--- src/rtl/systolic_pkg.sv ---
// Shared definitions for the 8x8 output-stationary systolic array controller.
package systolic_pkg;

  localparam int unsigned ARR_N        = 8;
  localparam int unsigned DRAIN_CYCLES = 2 * (ARR_N - 1) + 1;

  typedef enum logic [2:0] {
    ST_IDLE,
    ST_CLEAR,
    ST_FEED,
    ST_DRAIN,
    ST_DONE
  } state_e;

endpackage

--- src/rtl/skew_line_8.sv ---
// Triangular delay line: lane n of the flat bus is delayed n cycles; clr_i zeroes every stage.
module skew_line_8
  import systolic_pkg::*;
#(
  parameter int unsigned LANES = ARR_N,
  parameter int unsigned W     = 8
) (
  input  logic               clk,
  input  logic               clr_i,
  input  logic [LANES*W-1:0] din_i,
  output logic [LANES*W-1:0] dout_o
);

  for (genvar n = 0; n < LANES; n++) begin : g_lane
    if (n == 0) begin : g_pass
      assign dout_o[W-1:0] = din_i[W-1:0];
    end else begin : g_dly
      logic [W-1:0] sr_q [n];

      always_ff @(posedge clk) begin
        if (clr_i) begin
          for (int s = 0; s < n; s++) sr_q[s] <= '0;
        end else begin
          sr_q[0] <= din_i[n*W +: W];
          for (int s = 1; s < n; s++) sr_q[s] <= sr_q[s-1];
        end
      end

      assign dout_o[n*W +: W] = sr_q[n-1];
    end
  end

endmodule

--- src/rtl/systolic_ctrl_8x8.sv ---
// Run sequencer for the 8x8 systolic array: clear, feed K skewed beats, drain, signal done.
module systolic_ctrl_8x8
  import systolic_pkg::*;
#(
  parameter int unsigned data_width = 8,
  parameter int unsigned k_width    = 8
) (
  input  logic                        clk,
  input  logic                        rst,
  input  logic                        start,
  input  logic [k_width-1:0]          k_len,
  input  logic                        arr_locked,
  output logic                        mem_rd_en,
  output logic [k_width-1:0]          mem_addr,
  input  logic [ARR_N*data_width-1:0] mem_a_data,
  input  logic [ARR_N*data_width-1:0] mem_b_data,
  output logic [ARR_N*data_width-1:0] a_in_flat,
  output logic [ARR_N*data_width-1:0] b_in_flat,
  output logic                        arr_en,
  output logic                        arr_clr,
  output logic                        busy,
  output logic                        done,
  output logic                        abort
);

  localparam int unsigned CNT_W = k_width + 1;
  localparam int unsigned BUS_W = ARR_N * data_width;

  state_e             state_q, state_d;
  logic [CNT_W-1:0]   cnt_q, cnt_d;
  logic [k_width-1:0] k_q, k_d;
  logic [k_width-1:0] addr_d;
  logic               rd_vld_q;
  logic               rd_en_d, arr_en_d, arr_clr_d, busy_d, done_d;
  logic               abort_c, skew_clr_c;
  logic [BUS_W-1:0]   a_gate_c, b_gate_c;

  // Next state, shared FEED/DRAIN counter and next registered outputs
  always_comb begin
    state_d = state_q;
    cnt_d   = cnt_q;
    k_d     = k_q;
    abort_c = (state_q inside {ST_CLEAR, ST_FEED, ST_DRAIN}) && !arr_locked;

    case (state_q)
      ST_IDLE: begin
        if (start && arr_locked) begin
          state_d = ST_CLEAR;
          k_d     = k_len;
          cnt_d   = '0;
        end
      end
      ST_CLEAR: begin
        cnt_d   = '0;
        state_d = (k_q == '0) ? ST_DONE : ST_FEED;
      end
      ST_FEED: begin
        if (cnt_q == CNT_W'(k_q) - CNT_W'(1)) begin
          state_d = ST_DRAIN;
          cnt_d   = '0;
        end else begin
          cnt_d = cnt_q + CNT_W'(1);
        end
      end
      ST_DRAIN: begin
        if (cnt_q == CNT_W'(DRAIN_CYCLES - 1)) begin
          state_d = ST_DONE;
          cnt_d   = '0;
        end else begin
          cnt_d = cnt_q + CNT_W'(1);
        end
      end
      ST_DONE:  state_d = ST_IDLE;
      default:  state_d = ST_IDLE;
    endcase

    if (abort_c) begin
      state_d = ST_IDLE;
      cnt_d   = '0;
    end

    rd_en_d   = (state_d == ST_FEED);
    addr_d    = rd_en_d ? k_width'(cnt_d) : '0;
    arr_en_d  = (state_d == ST_FEED) || (state_d == ST_DRAIN);
    arr_clr_d = (state_d == ST_CLEAR);
    busy_d    = (state_d != ST_IDLE);
    done_d    = (state_d == ST_DONE);
  end

  always_ff @(posedge clk) begin
    if (rst) begin
      state_q   <= ST_IDLE;
      cnt_q     <= '0;
      k_q       <= '0;
      rd_vld_q  <= 1'b0;
      mem_rd_en <= 1'b0;
      mem_addr  <= '0;
      arr_en    <= 1'b0;
      arr_clr   <= 1'b0;
      busy      <= 1'b0;
      done      <= 1'b0;
      abort     <= 1'b0;
    end else begin
      state_q   <= state_d;
      cnt_q     <= cnt_d;
      k_q       <= k_d;
      rd_vld_q  <= mem_rd_en && !abort_c;
      mem_rd_en <= rd_en_d;
      mem_addr  <= addr_d;
      arr_en    <= arr_en_d;
      arr_clr   <= arr_clr_d;
      busy      <= busy_d;
      done      <= done_d;
      abort     <= abort_c;
    end
  end

  // Only beats returned for an issued read reach the array; lane 0 is the memory read flop itself
  assign a_gate_c   = rd_vld_q ? mem_a_data : '0;
  assign b_gate_c   = rd_vld_q ? mem_b_data : '0;
  assign skew_clr_c = rst || abort_c || (state_q == ST_CLEAR);

  skew_line_8 #(.LANES(ARR_N), .W(data_width)) u_skew_a (
    .clk    (clk),
    .clr_i  (skew_clr_c),
    .din_i  (a_gate_c),
    .dout_o (a_in_flat)
  );

  skew_line_8 #(.LANES(ARR_N), .W(data_width)) u_skew_b (
    .clk    (clk),
    .clr_i  (skew_clr_c),
    .din_i  (b_gate_c),
    .dout_o (b_in_flat)
  );

endmodule

--- config.mk ---
export PLATFORM = asap7
export DESIGN_NAME = systolic_ctrl_8x8
export DESIGN_NICKNAME = d
export VERILOG_FILES = /design/src/rtl/systolic_pkg.sv /design/src/rtl/skew_line_8.sv /design/src/rtl/systolic_ctrl_8x8.sv
export SDC_FILE = /design/constraint.sdc
export NUM_CORES = 1
export LEC_CHECK = 0
export BUFFER_PORTS_ARGS = -buffer_cell BUFx2_ASAP7_75t_R
export CORE_MARGIN = 1.2
export CORE_UTILIZATION = 35
export CORNER = TC
export CTS_CLUSTER_DIAMETER = 50
export CTS_CLUSTER_SIZE = 8
export DETAILED_ROUTE_END_ITERATION = 8
export GPL_ROUTABILITY_DRIVEN = 0
export HOLD_SLACK_MARGIN = 15.0
export PLACE_DENSITY = 0.62
export SYNTH_ARGS = -nofsm -noshare
export SYNTH_HDL_FRONTEND = slang
export SYNTH_SLANG_ARGS = --single-unit
--- constraint.sdc ---
# times in ps, capacitances in fF
create_clock -name clk -period 370 [get_ports clk]
set_input_delay 111 -clock clk [delete_from_list [all_inputs] [get_ports clk]]
set_output_delay 111 -clock clk [all_outputs]
set_load 1 [all_outputs]
==> metrics.md, run 1 <==
| Metric | Value |
|---|---|
| Most area-consuming cells after synthesis | DFFHQNx1, NOR2x1, AND2x2 |
| Yosys warning count | 9 |
| Grt ovf | 0 |
| Post-route setup TNS | 0 ps |
| WL per Instance | 1.78 um |
| Worst Path Required | 259 ps |
| Fin Hold WS | 34.9 ps |
| Global-route wire length before repair | 5.05 mm |
| Clk sinks | 481 |
| Crit path largest cell delay | 63 ps |
| Ports | 282 |
| Vias in the first global route | 10200 |
| Cts bufs inserted | 70 |
| Most frequent cells in the layout | DFFHQNx1, NOR2x1, BUFx2 |
| Detail Route Antenna Nets | 0 |
| Layout Skew | 10.5 ps |
| H-tree Lvls | 3 |
| Clock latency on the worst-skew pair | 97 ps |
| Buf+Inv Stages, Crit Path | 2 |
| Largest net degree at the start of global routing | 79 |
| Wire length on M2 | 1.24 mm |
| Residual DRC | 0 |
| Clk root buf | BUFx8 |
| VDD IR-drop max | 4.95 mV |
| CTS tree | built |
| Layout area overhead | 19.6% |
| Post-synth cell types | 30 |
| Crit Path Max Fanout | 16 |
| Die Area | 738 um^2 |
| Sequential fraction of the synthesis area | 0.653 |
| Leakage | 236 nW |
| Buffers on Ports | 281 |
| #FFs+latches synth | 481 |
| Placement Cell Area | 233 um^2 |
| Most common cell after layout, fill and taps aside | DFFHQNx1 |
| Fin area | 257 um^2 |
| Starting density of the core | 0.354 |
| Final Setup Violations | 0 |
| Via count | 10300 |
| Placed Cells | 1725 |
| Mapped Area | 215 um^2 |
| Period utilization | 0.948 |
| Synth top area share | 0.653 |
| Status | finished clean |
| Final wirelength | 3.21 mm |
| Syn_nets | 1519 |
| Mapped Avg Cell Area | 0.156 um^2 |
| Cell taking the most area after synthesis | DFFHQNx1 |
| Final core utilization | 0.423 |
| TritonRoute pass-1 iters | 4 |
| Final hold violation count | 0 |
| M4 wire len | 360 um |
| HP Class | in -> reg |
| Final cell count without fillers | 1804 |
| CP endpoint kind | output port |
| Post_cts resized | 1 |
| Arrival time worst endpoint | 240 ps |
| Crit Path Category | reg -> out |
| Top sig layer | M5 |
| Dpl hpwl | 2.31 mm |
| Hold_buf cts | 0 |
| Area of the core | 606 um^2 |
| Starting DRT DRC Count | 137 |
| Dpl ws | 32.2 ps |
| Height of the die | 27.2 um |
| Final worst path period need | 351 ps |
| Post-CTS setup buffers | 0 |
| Clock transition at the registers of the reported paths | 10 ps |
| ANT cells | 0 |
| # nets final | 1755 |
| Slew Limit Fails | 0 |
| Slowest stage cell, crit path | DFFHQNx1 |
| FMAX | 2.85 GHz |
| Cell family with the largest share of critical-path delay | flip-flops |
| DR vias/cell | 5.71 |
| Final WS setup | 19.3 ps |
| Die width | 27.2 um |
| Slew margin rel. | 0.556 |
| M3 Wirelength | 1.39 mm |
| Row count | 91 |
| Max Cap Viol | 0 |
| RSZ-0062 raised after global routing | false |
| Worst-margin pin slew | 142 ps |
| Pwr Density | 14200 nW/um^2 |
| Critical Path Start Type | register |
| CTS max path bufs | 3 |
| CP cell instances | INVx2 > AND2x2 > BUFx2 |
| Synth Instances | 1379 |
| Layout cell share with drive strength beyond 1 | 0.366 |
| Tot GR Track Use | 0.0537 |
| Total power | 3.65 mW |
==> cells by family (layout without fill, tap and decap cells) <==
| kind of cell | Yosys count | count (layout) | synth area share |
|---|---|---|---|
| AO/OA/AOI/OAI | 62 | 62 | 0.0377 |
| XOR/XNOR | 11 | 11 | 0.00829 |
| buffers and inverters | 282 | 525 | 0.0778 |
| flip-flops | 481 | 481 | 0.653 |
| AND/OR/NAND/NOR | 543 | 543 | 0.223 |
==> registers in the layout, summed over array words and instances, names as in the netlist <==
name and count:
busy 1, abort 1, state_q 2, done 1, mem_addr 8, cnt_q 9
k_q 8, arr_clr 1, u_skew_b.g_lane.g_dly.sr_q 224, mem_rd_en 1, rd_vld_q 1, u_skew_a.g_lane.g_dly.sr_q 224
==> synthesized netlist by cell type <==
cell and number:
OA31x2 8, OA21x2 15, AND2x2 148, AO221x2 2, NOR2x1 344, XNOR2x1 1, BUFx2 136, BUFx6f 4
AND3x1 11, AND4x1 9, AO211x2 1, XNOR2x2 7, AOI211x1 1, DFFHQNx1 481, AO21x1 7, OR2x2 8
NAND2x1 12, AO32x1 4, OR4x1 1, XOR2x2 3, AO31x2 1, OAI21x1 1, AOI21x1 3, OR5x2 1
AO22x1 6, AND5x1 2, OA211x2 13, OR3x1 5, OR4x2 2, INVx1 142
==> report_power, final <==
part           switching (mW)  internal [mW]
combinational          0.0920         0.0616
clock                   0.669           1.24
sequential            0.00608           1.58
==> final cells by class <==
type,count,area [um^2]
clock buffers,72,21.5
clock inverters,7,2.20
fillers,2528,350
inverters,142,6.23
multi-input cells,616,57.7
flip-flops and latches,481,140
well taps,182,5.31
repair buffers,304,23.5
==> metal layers <==
metal	GRT usage	up-vias
M1	-	4484
M2	0.111	5055
M3	0.0977	531
M4	0.0301	223
M5	0.0279	0
M6	0	0
M7	0	-
==> worst reg2reg max path: stages, from the launching register on <==
cell      delay (ps)
DFFHQNx1          61
AND4x1            62
AOI21x1           19
OR4x2             50
OR3x1             55
OA21x2            46
OA211x2           45
==> final timing paths <==
path	from	endpoint	slack (ps)	cells past startpoint
worst max-delay path	rd_vld_q	b_in_flat[6]	19	3
worst min-delay path	mem_b_data[14]	u_skew_b.g_lane[1].g_dly.sr_q[0][6]	35	2
worst max register to register	k_q[3]	mem_addr[7]	26	6
worst min register to register	u_skew_a.g_lane[5].g_dly.sr_q[0][3]	u_skew_a.g_lane[5].g_dly.sr_q[0][11]	40	1
No activity file was read; power rests on OpenSTA's default activity.
==> run 2: changes to the inputs <==
--- a/config.mk
+++ b/config.mk
@@ -14,7 +14,10 @@
 export DETAILED_ROUTE_END_ITERATION = 8
 export GPL_ROUTABILITY_DRIVEN = 0
 export HOLD_SLACK_MARGIN = 15.0
-export PLACE_DENSITY = 0.62
+export PLACE_DENSITY = 0.61
+export SLEW_MARGIN = 20
 export SYNTH_ARGS = -nofsm -noshare
 export SYNTH_HDL_FRONTEND = slang
+export SYNTH_HIERARCHICAL = 1
+export SYNTH_MINIMUM_KEEP_SIZE = 0
 export SYNTH_SLANG_ARGS = --single-unit
==> metrics.md, run 2 <==
| Metric | Value |
|---|---|
| Status | finished clean (unchanged) |
| Critical Path Stages | 3 (unchanged) |
| Final wirelength | 3.46 mm (was 3.21 mm) |
| Prevailing post-synth register cell | DFFHQNx1 (unchanged) |
| Cell taking the most area after synthesis | DFFHQNx1 (unchanged) |
| Largest net degree at the start of global routing | 84 (was 79) |
| Leakage | 262 nW (was 236 nW) |
| Crit Path Category | reg -> out (unchanged) |
| CTS max path bufs | 3 (unchanged) |
| Die Area | 796 um^2 (was 738 um^2) |
| Flop pwr share | 0.431 (was 0.434) |
| Worst setup path startpoint | rd_vld_q (unchanged) |
| TritonRoute pass-1 iters | 2 (was 4) |
| Slowest stage cell, crit path | DFFHQNx1 (unchanged) |
| Layout area overhead | 17.1% (was 19.6%) |
| Clock latency on the worst-skew pair | 97 ps (about the same) |
| Hold Crit Start | u_skew_b/g_lane[6].g_dly.sr_q[4][7] (was mem_b_data[14]) |
| Most common cell after layout, fill and taps aside | DFFHQNx1 (unchanged) |
| Pwr Density | 13400 nW/um^2 (was 14200 nW/um^2) |
| Hold Path Cell Cnt | 1 (was 2) |
| Residual DRC | 0 (unchanged) |
| R2R Path End | u_skew_b/g_lane[4].g_dly.sr_q[2][5] (was mem_addr[7]) |
| Final hold violation count | 0 (unchanged) |
| Hold_buf cts | 0 (unchanged) |
| Detail Route Antenna Nets | 0 (unchanged) |
| Fin area | 273 um^2 (was 257 um^2) |
| RSZ-0062 raised after global routing | false (unchanged) |
| Global-route wire length before repair | 5.53 mm (was 5.05 mm) |
| Reg2Reg Depth | 6 (unchanged) |
| Net Switching | 0.763 mW (was 0.767 mW) |
| Grt ovf | 0 (unchanged) |
| Crit path largest cell delay | 65 ps (was 63 ps) |
| Layout cell share with drive strength beyond 1 | 0.410 (was 0.366) |
| Tot GR Track Use | 0.0538 (was 0.0537) |
| Arrival time worst endpoint | 243 ps (was 240 ps) |
| Height of the die | 28.2 um (was 27.2 um) |
| Asr flop ratio synth | 0 (unchanged) |
| Ports | 282 (unchanged) |
| Internal | 2.88 mW (about the same) |
| Final Setup Violations | 0 (unchanged) |
| Slew margin rel. | 0.448 (was 0.556) |
| Placement Cell Area | 249 um^2 (was 233 um^2) |
| Clk root buf | BUFx8 (unchanged) |
| Combinational power share | 0.038 (was 0.042) |
| Synth top area share | 0.601 (was 0.653) |
| Buf+Inv Stages, Crit Path | 2 (unchanged) |
| Dpl hpwl | 2.51 mm (was 2.31 mm) |
| # nets final | 1863 (was 1755) |
| Buffers on Ports | 281 (unchanged) |
| Critical Path Start Type | register (unchanged) |
| Largest regs | u_skew_a/g_lane.g_dly.sr_q x224, u_skew_b/g_lane.g_dly.sr_q x224, cnt_q x9 (was u_skew_a.g_lane.g_dly.sr_q x224, u_skew_b.g_lane.g_dly.sr_q x224, cnt_q x9) |
| Yosys warning count | 40 (was 9) |
| Cell family with the largest share of critical-path delay | flip-flops (unchanged) |
| Starting density of the core | 0.353 (was 0.354) |
| Clk sinks | 481 (unchanged) |
| Layout Skew | 10.1 ps (was 10.5 ps) |
| CTS tree | built (unchanged) |
| RR Startpoint | arr_en (was k_q[3]) |
| H-tree Lvls | 3 (unchanged) |
| Most frequent cells in the layout | DFFHQNx1, NOR2x1, BUFx2 (unchanged) |
| Synth Instances | 1481 (was 1379) |
| ANT cells | 0 (unchanged) |
| Most frequent cell after synthesis | DFFHQNx1 (unchanged) |
| Die width | 28.2 um (was 27.2 um) |
| Flop-to-flop setup slack | 23 ps (was 26 ps) |
| Period utilization | 0.956 (was 0.948) |
| Clock network power share | 0.530 (was 0.524) |
| Clock transition at the registers of the reported paths | 10 ps (about the same) |
| Area of the core | 661 um^2 (was 606 um^2) |
| Post-synth cell types | 37 (was 30) |
| Setup crit end | a_in_flat[1] (was b_in_flat[6]) |
| Via count | 10700 (was 10300) |
| Worst Path Required | 259 ps (about the same) |
| Cts bufs inserted | 70 (unchanged) |
| HP Class | reg -> reg (was in -> reg) |
| Syn_nets | 1621 (was 1519) |
| Worst-margin pin slew | 177 ps (was 142 ps) |
| Mapped Avg Cell Area | 0.157 um^2 (was 0.156 um^2) |
| WL per Instance | 1.76 um (was 1.78 um) |
| CP cell instances | INVx5 > AND2x2 > BUFx2 (was INVx2 > AND2x2 > BUFx2) |
| Slew Limit Fails | 0 (unchanged) |
| Most area-consuming cells after synthesis | DFFHQNx1, NOR2x1, AND2x2 (unchanged) |
| Vias in the first global route | 11200 (was 10200) |
| CP endpoint kind | output port (unchanged) |
| Crit Path Max Fanout | 24 (was 16) |
| #FFs+latches synth | 481 (unchanged) |
| FMAX | 2.83 GHz (was 2.85 GHz) |
| Post-route setup TNS | 0 ps (unchanged) |
| Final worst path period need | 354 ps (was 351 ps) |
| Mapped Area | 233 um^2 (was 215 um^2) |
| Sw Share | 0.209 (was 0.210) |
| Sequential fraction of the synthesis area | 0.601 (was 0.653) |
| Most common library cells after synthesis | DFFHQNx1, NOR2x1, AND2x2 (unchanged) |
| Max Cap Viol | 0 (unchanged) |
| DR vias/cell | 5.45 (was 5.71) |
| Row count | 95 (was 91) |
| VDD IR-drop max | 4.94 mV (was 4.95 mV) |
| Starting DRT DRC Count | 288 (was 137) |
-- run 2: cells by family after synthesis --
logic type	synth area share
buffers and inverters	0.0922
AO/OA/AOI/OAI	0.0248
AND/OR/NAND/NOR	0.273
flip-flops	0.601
XOR/XNOR	0.00838
-- run 2: what timing repair did --
action	CTS	global route
setup buffers	1	0
gates resized for setup	2	0
endpoints found under the hold margin	0	0
setup endpoints to repair	16	0
-- run 2: final cells by class --
| type | count | area, um^2 |
|---|---|---|
| inverter | 140 | 6.30 |
| sequential | 481 | 140 |
| tap | 238 | 6.94 |
| timing repair buffer | 306 | 24.2 |
| fill | 2854 | 388 |
| clock inverter | 6 | 2.00 |
| multi-input combinational | 723 | 71.5 |
| timing repair inverter | 1 | 0.0583 |
| clock buffer | 73 | 21.9 |
-- run 2: how the worst min path moves through the flow --
| stage | to | slack, ps |
|---|---|---|
| 2_1_floorplan | u_skew_a/g_lane[3].g_dly.sr_q[0][23] | 48 |
| 3_3_place_gp | u_skew_a/g_lane[4].g_dly.sr_q[3][5] | 49 |
| 3_5_place_dp | u_skew_a/g_lane[6].g_dly.sr_q[3][3] | 49 |
| 4_1_cts | u_skew_b/g_lane[6].g_dly.sr_q[5][7] | 39 |
| 5_1_grt | k_q[6] | 38 |
| 6_report | u_skew_b/g_lane[6].g_dly.sr_q[5][7] | 39 |
-- run 2: power groups by stage --
stage	Clock, mW	Combinational (mW)	Sequential (mW)
floorplan	0	0.133	1.61
global placement	0	0.142	1.61
detailed placement	0	0.142	1.61
CTS	1.96	0.143	1.57
global route	2.02	0.148	1.57
finish	1.93	0.140	1.57
-- run 2: layer usage --
layer  global-route usage  wire length (um)  up-vias
M1                      -                 -     4791
M5                 0.0283               266        0
M6                      0                 0        0
M4                 0.0276               332      272
M3                  0.106              1610      479
M2                  0.103              1240     5185
M7                      0                 0        -
-- run 2: per-stage QoR --
| stage | hold slack, ps | setup slack, ps | cells | power [mW] | util |
|---|---|---|---|---|---|
| final | 39.4 | 16.1 | 1968 | 3.65 | 0.413 |
| after floorplan | 48.1 | 62.5 | 1481 | 1.74 | - |
| after global placement | 48.8 | 24.9 | 1887 | 1.75 | 0.377 |
| after global routing | 38.1 | 1.17 | 1968 | 3.74 | 0.413 |
| after detailed placement | 49.1 | 22.7 | 1887 | 1.75 | 0.377 |
| after CTS | 38.5 | 7.76 | 1968 | 3.68 | 0.413 |
==> run 3: changes to the inputs <==
==> constraint.sdc (replaced) <==
# times in ps, capacitances in fF
create_clock -name clk -period 400 [get_ports clk]
set_input_delay 120 -clock clk [delete_from_list [all_inputs] [get_ports clk]]
set_output_delay 120 -clock clk [all_outputs]
set_load 1 [all_outputs]
==> metrics.md, run 3 (synthesized netlist as in run 2, its figures left out) <==
| Metric | Value |
|---|---|
| Status | finished clean (unchanged) |
| Cts bufs inserted | 70 (unchanged) |
| Tot GR Track Use | 0.0529 (was 0.0538) |
| FMAX | 2.62 GHz |
| Layout area overhead | 16.8% (was 17.1%) |
| Buf+Inv Stages, Crit Path | 2 (unchanged) |
| CTS max path bufs | 3 (unchanged) |
| Starting DRT DRC Count | 254 (was 288) |
| Area of the multi-input gates | 71.5 um^2 (unchanged) |
| Largest net degree at the start of global routing | 71 (was 84) |
| DR vias/cell | 5.44 (was 5.45) |
| Clk root buf | BUFx8 (unchanged) |
| Ports | 282 (unchanged) |
| Sw Share | 0.215 (was 0.209) |
| M3 Wirelength | 1.54 mm (was 1.61 mm) |
| Area of the core | 661 um^2 (unchanged) |
| Layout cell share with drive strength beyond 1 | 0.408 (was 0.410) |
| Period utilization | 0.952 |
| Crit path largest cell delay | 62 ps (was 65 ps) |
| Slowest stage cell, crit path | DFFHQNx1 (unchanged) |
| Clock network power share | 0.533 (was 0.530) |
| RSZ-0062 raised after global routing | false (unchanged) |
| Layout Skew | 11.7 ps (was 10.1 ps) |
| Height of the die | 28.2 um (unchanged) |
| Post-route setup TNS | 0 ps (unchanged) |
| Die width | 28.2 um (unchanged) |
| FF/Latch Area | 140 um^2 (unchanged) |
| Residual DRC | 0 (unchanged) |
| Dpl hpwl | 2.47 mm (was 2.51 mm) |
| Clock transition at the registers of the reported paths | 10 ps (about the same) |
| Most common cell after layout, fill and taps aside | DFFHQNx1 (unchanged) |
| Buffers on Ports | 281 (unchanged) |
| Starting density of the core | 0.353 (unchanged) |
| Final Setup Violations | 0 (unchanged) |
| Die Area | 796 um^2 (unchanged) |
| Wire length on M2 | 1.22 mm (was 1.24 mm) |
| Crit Path Category | reg -> out (unchanged) |
| CP endpoint kind | output port (unchanged) |
| CP cell instances | INVx5 > AND2x2 > BUFx2 (unchanged) |
| Final hold violation count | 0 (unchanged) |
| Clock latency on the worst-skew pair | 99 ps (was 97 ps) |
| Largest regs | u_skew_a/g_lane.g_dly.sr_q x224, u_skew_b/g_lane.g_dly.sr_q x224, cnt_q x9 (unchanged) |
| Arrival time worst endpoint | 261 ps (was 243 ps) |
| Worst-margin pin slew | 148 ps (was 177 ps) |
| # fillers | 2884 (was 2854) |
| Flop pwr share | 0.430 (was 0.431) |
| Crit Path Max Fanout | 60 (was 24) |
| Clk sinks | 481 (unchanged) |
| Via count | 10700 (about the same) |
| Slew Limit Fails | 0 (unchanged) |
| Critical Path Start Type | register (unchanged) |
| H-tree Lvls | 3 (unchanged) |
| ANT cells | 0 (unchanged) |
| WL per Instance | 1.72 um (was 1.76 um) |
| Combinational power share | 0.037 (was 0.038) |
| M4 wire len | 341 um (was 332 um) |
| Hold_buf cts | 0 (unchanged) |
| Cell family with the largest share of critical-path delay | flip-flops (unchanged) |
| Max Cap Viol | 0 (unchanged) |
| Grt ovf | 0 (unchanged) |
| CTS tree | built (unchanged) |
| TritonRoute pass-1 iters | 4 (was 2) |
| VDD IR-drop max | 5.30 mV (was 4.94 mV) |
| Net Switching | 0.727 mW (was 0.763 mW) |
| Detail Route Antenna Nets | 0 (unchanged) |
| Final worst path period need | 381 ps |
| Internal | 2.66 mW (was 2.88 mW) |
| Leakage | 260 nW (was 262 nW) |
| Final core utilization | 0.412 (was 0.413) |
| Global-route wire length before repair | 5.46 mm (was 5.53 mm) |
| Row count | 95 (unchanged) |
| Vias in the first global route | 11200 (about the same) |
| Worst Path Required | 280 ps (was 259 ps) |
| Pwr Density | 12400 nW/um^2 (was 13400 nW/um^2) |
| HP Class | reg -> reg (unchanged) |
| # nets final | 1857 (was 1863) |
| Most frequent cells in the layout | DFFHQNx1, NOR2x1, BUFx2 (unchanged) |
| Slew margin rel. | 0.537 (was 0.448) |
| Final wirelength | 3.38 mm (was 3.46 mm) |
-- run 3: path summary, 6_finish.rpt --
path / start / to / slack [ps] / cells past startpoint
min: u_skew_b/g_lane[7].g_dly.sr_q[2][2] / u_skew_b/g_lane[7].g_dly.sr_q[2][10] / 38 / 1
max: rd_vld_q / a_in_flat[6] / 19 / 3
min reg2reg: u_skew_b/g_lane[7].g_dly.sr_q[2][2] / u_skew_b/g_lane[7].g_dly.sr_q[2][10] / 38 / 1
max reg2reg: cnt_q[1] / mem_addr[3] / 59 / 7
-- run 3: cell type report --
type | count | area share
clock inverters | 7 | 0.0104
clock buffers | 72 | 0.0791
multi-input cells | 723 | 0.262
repair buffers | 301 | 0.0844
inverters | 140 | 0.0231
well taps | 238 | 0.0255
flip-flops and latches | 481 | 0.515
-- run 3: power groups by stage --
| stage | Clock (mW) | Combinational, mW | Sequential (mW) |
|---|---|---|---|
| floorplan | 0 | 0.123 | 1.49 |
| global placement | 0 | 0.126 | 1.49 |
| detailed placement | 0 | 0.127 | 1.49 |
| CTS | 1.83 | 0.127 | 1.46 |
| global route | 1.88 | 0.132 | 1.45 |
| finish | 1.80 | 0.125 | 1.46 |
-- run 3: repair_timing --
action / in CTS / in global routing
resized for setup: 1 / 1
setup buffers: 0 / 0
cloned: 0 / 0
endpoints found under the setup margin: 16 / 7
-- run 3: layer usage --
metal / track usage / vias to the layer above / share of wire
M7: 0 / - / 0
M5: 0.0277 / 0 / 0.082
M4: 0.0290 / 275 / 0.10
M6: 0 / 0 / 0
M2: 0.101 / 5138 / 0.36
M3: 0.103 / 485 / 0.46
M1: - / 4777 / -
-- run 3: stage by stage --
stage / area (um^2) / setup slack, ps / total power, mW / instances / hold slack, ps
floorplan: 233 / 92.5 / 1.61 / 1481 / 48.1
global placement: 248 / 45.5 / 1.61 / 1883 / 48.7
detailed placement: 248 / 44.1 / 1.61 / 1883 / 48.9
CTS: 272 / 6.25 / 3.41 / 1962 / 38.7
global route: 272 / 3.88 / 3.47 / 1962 / 40.7
finish: 272 / 19.0 / 3.38 / 1962 / 38.3
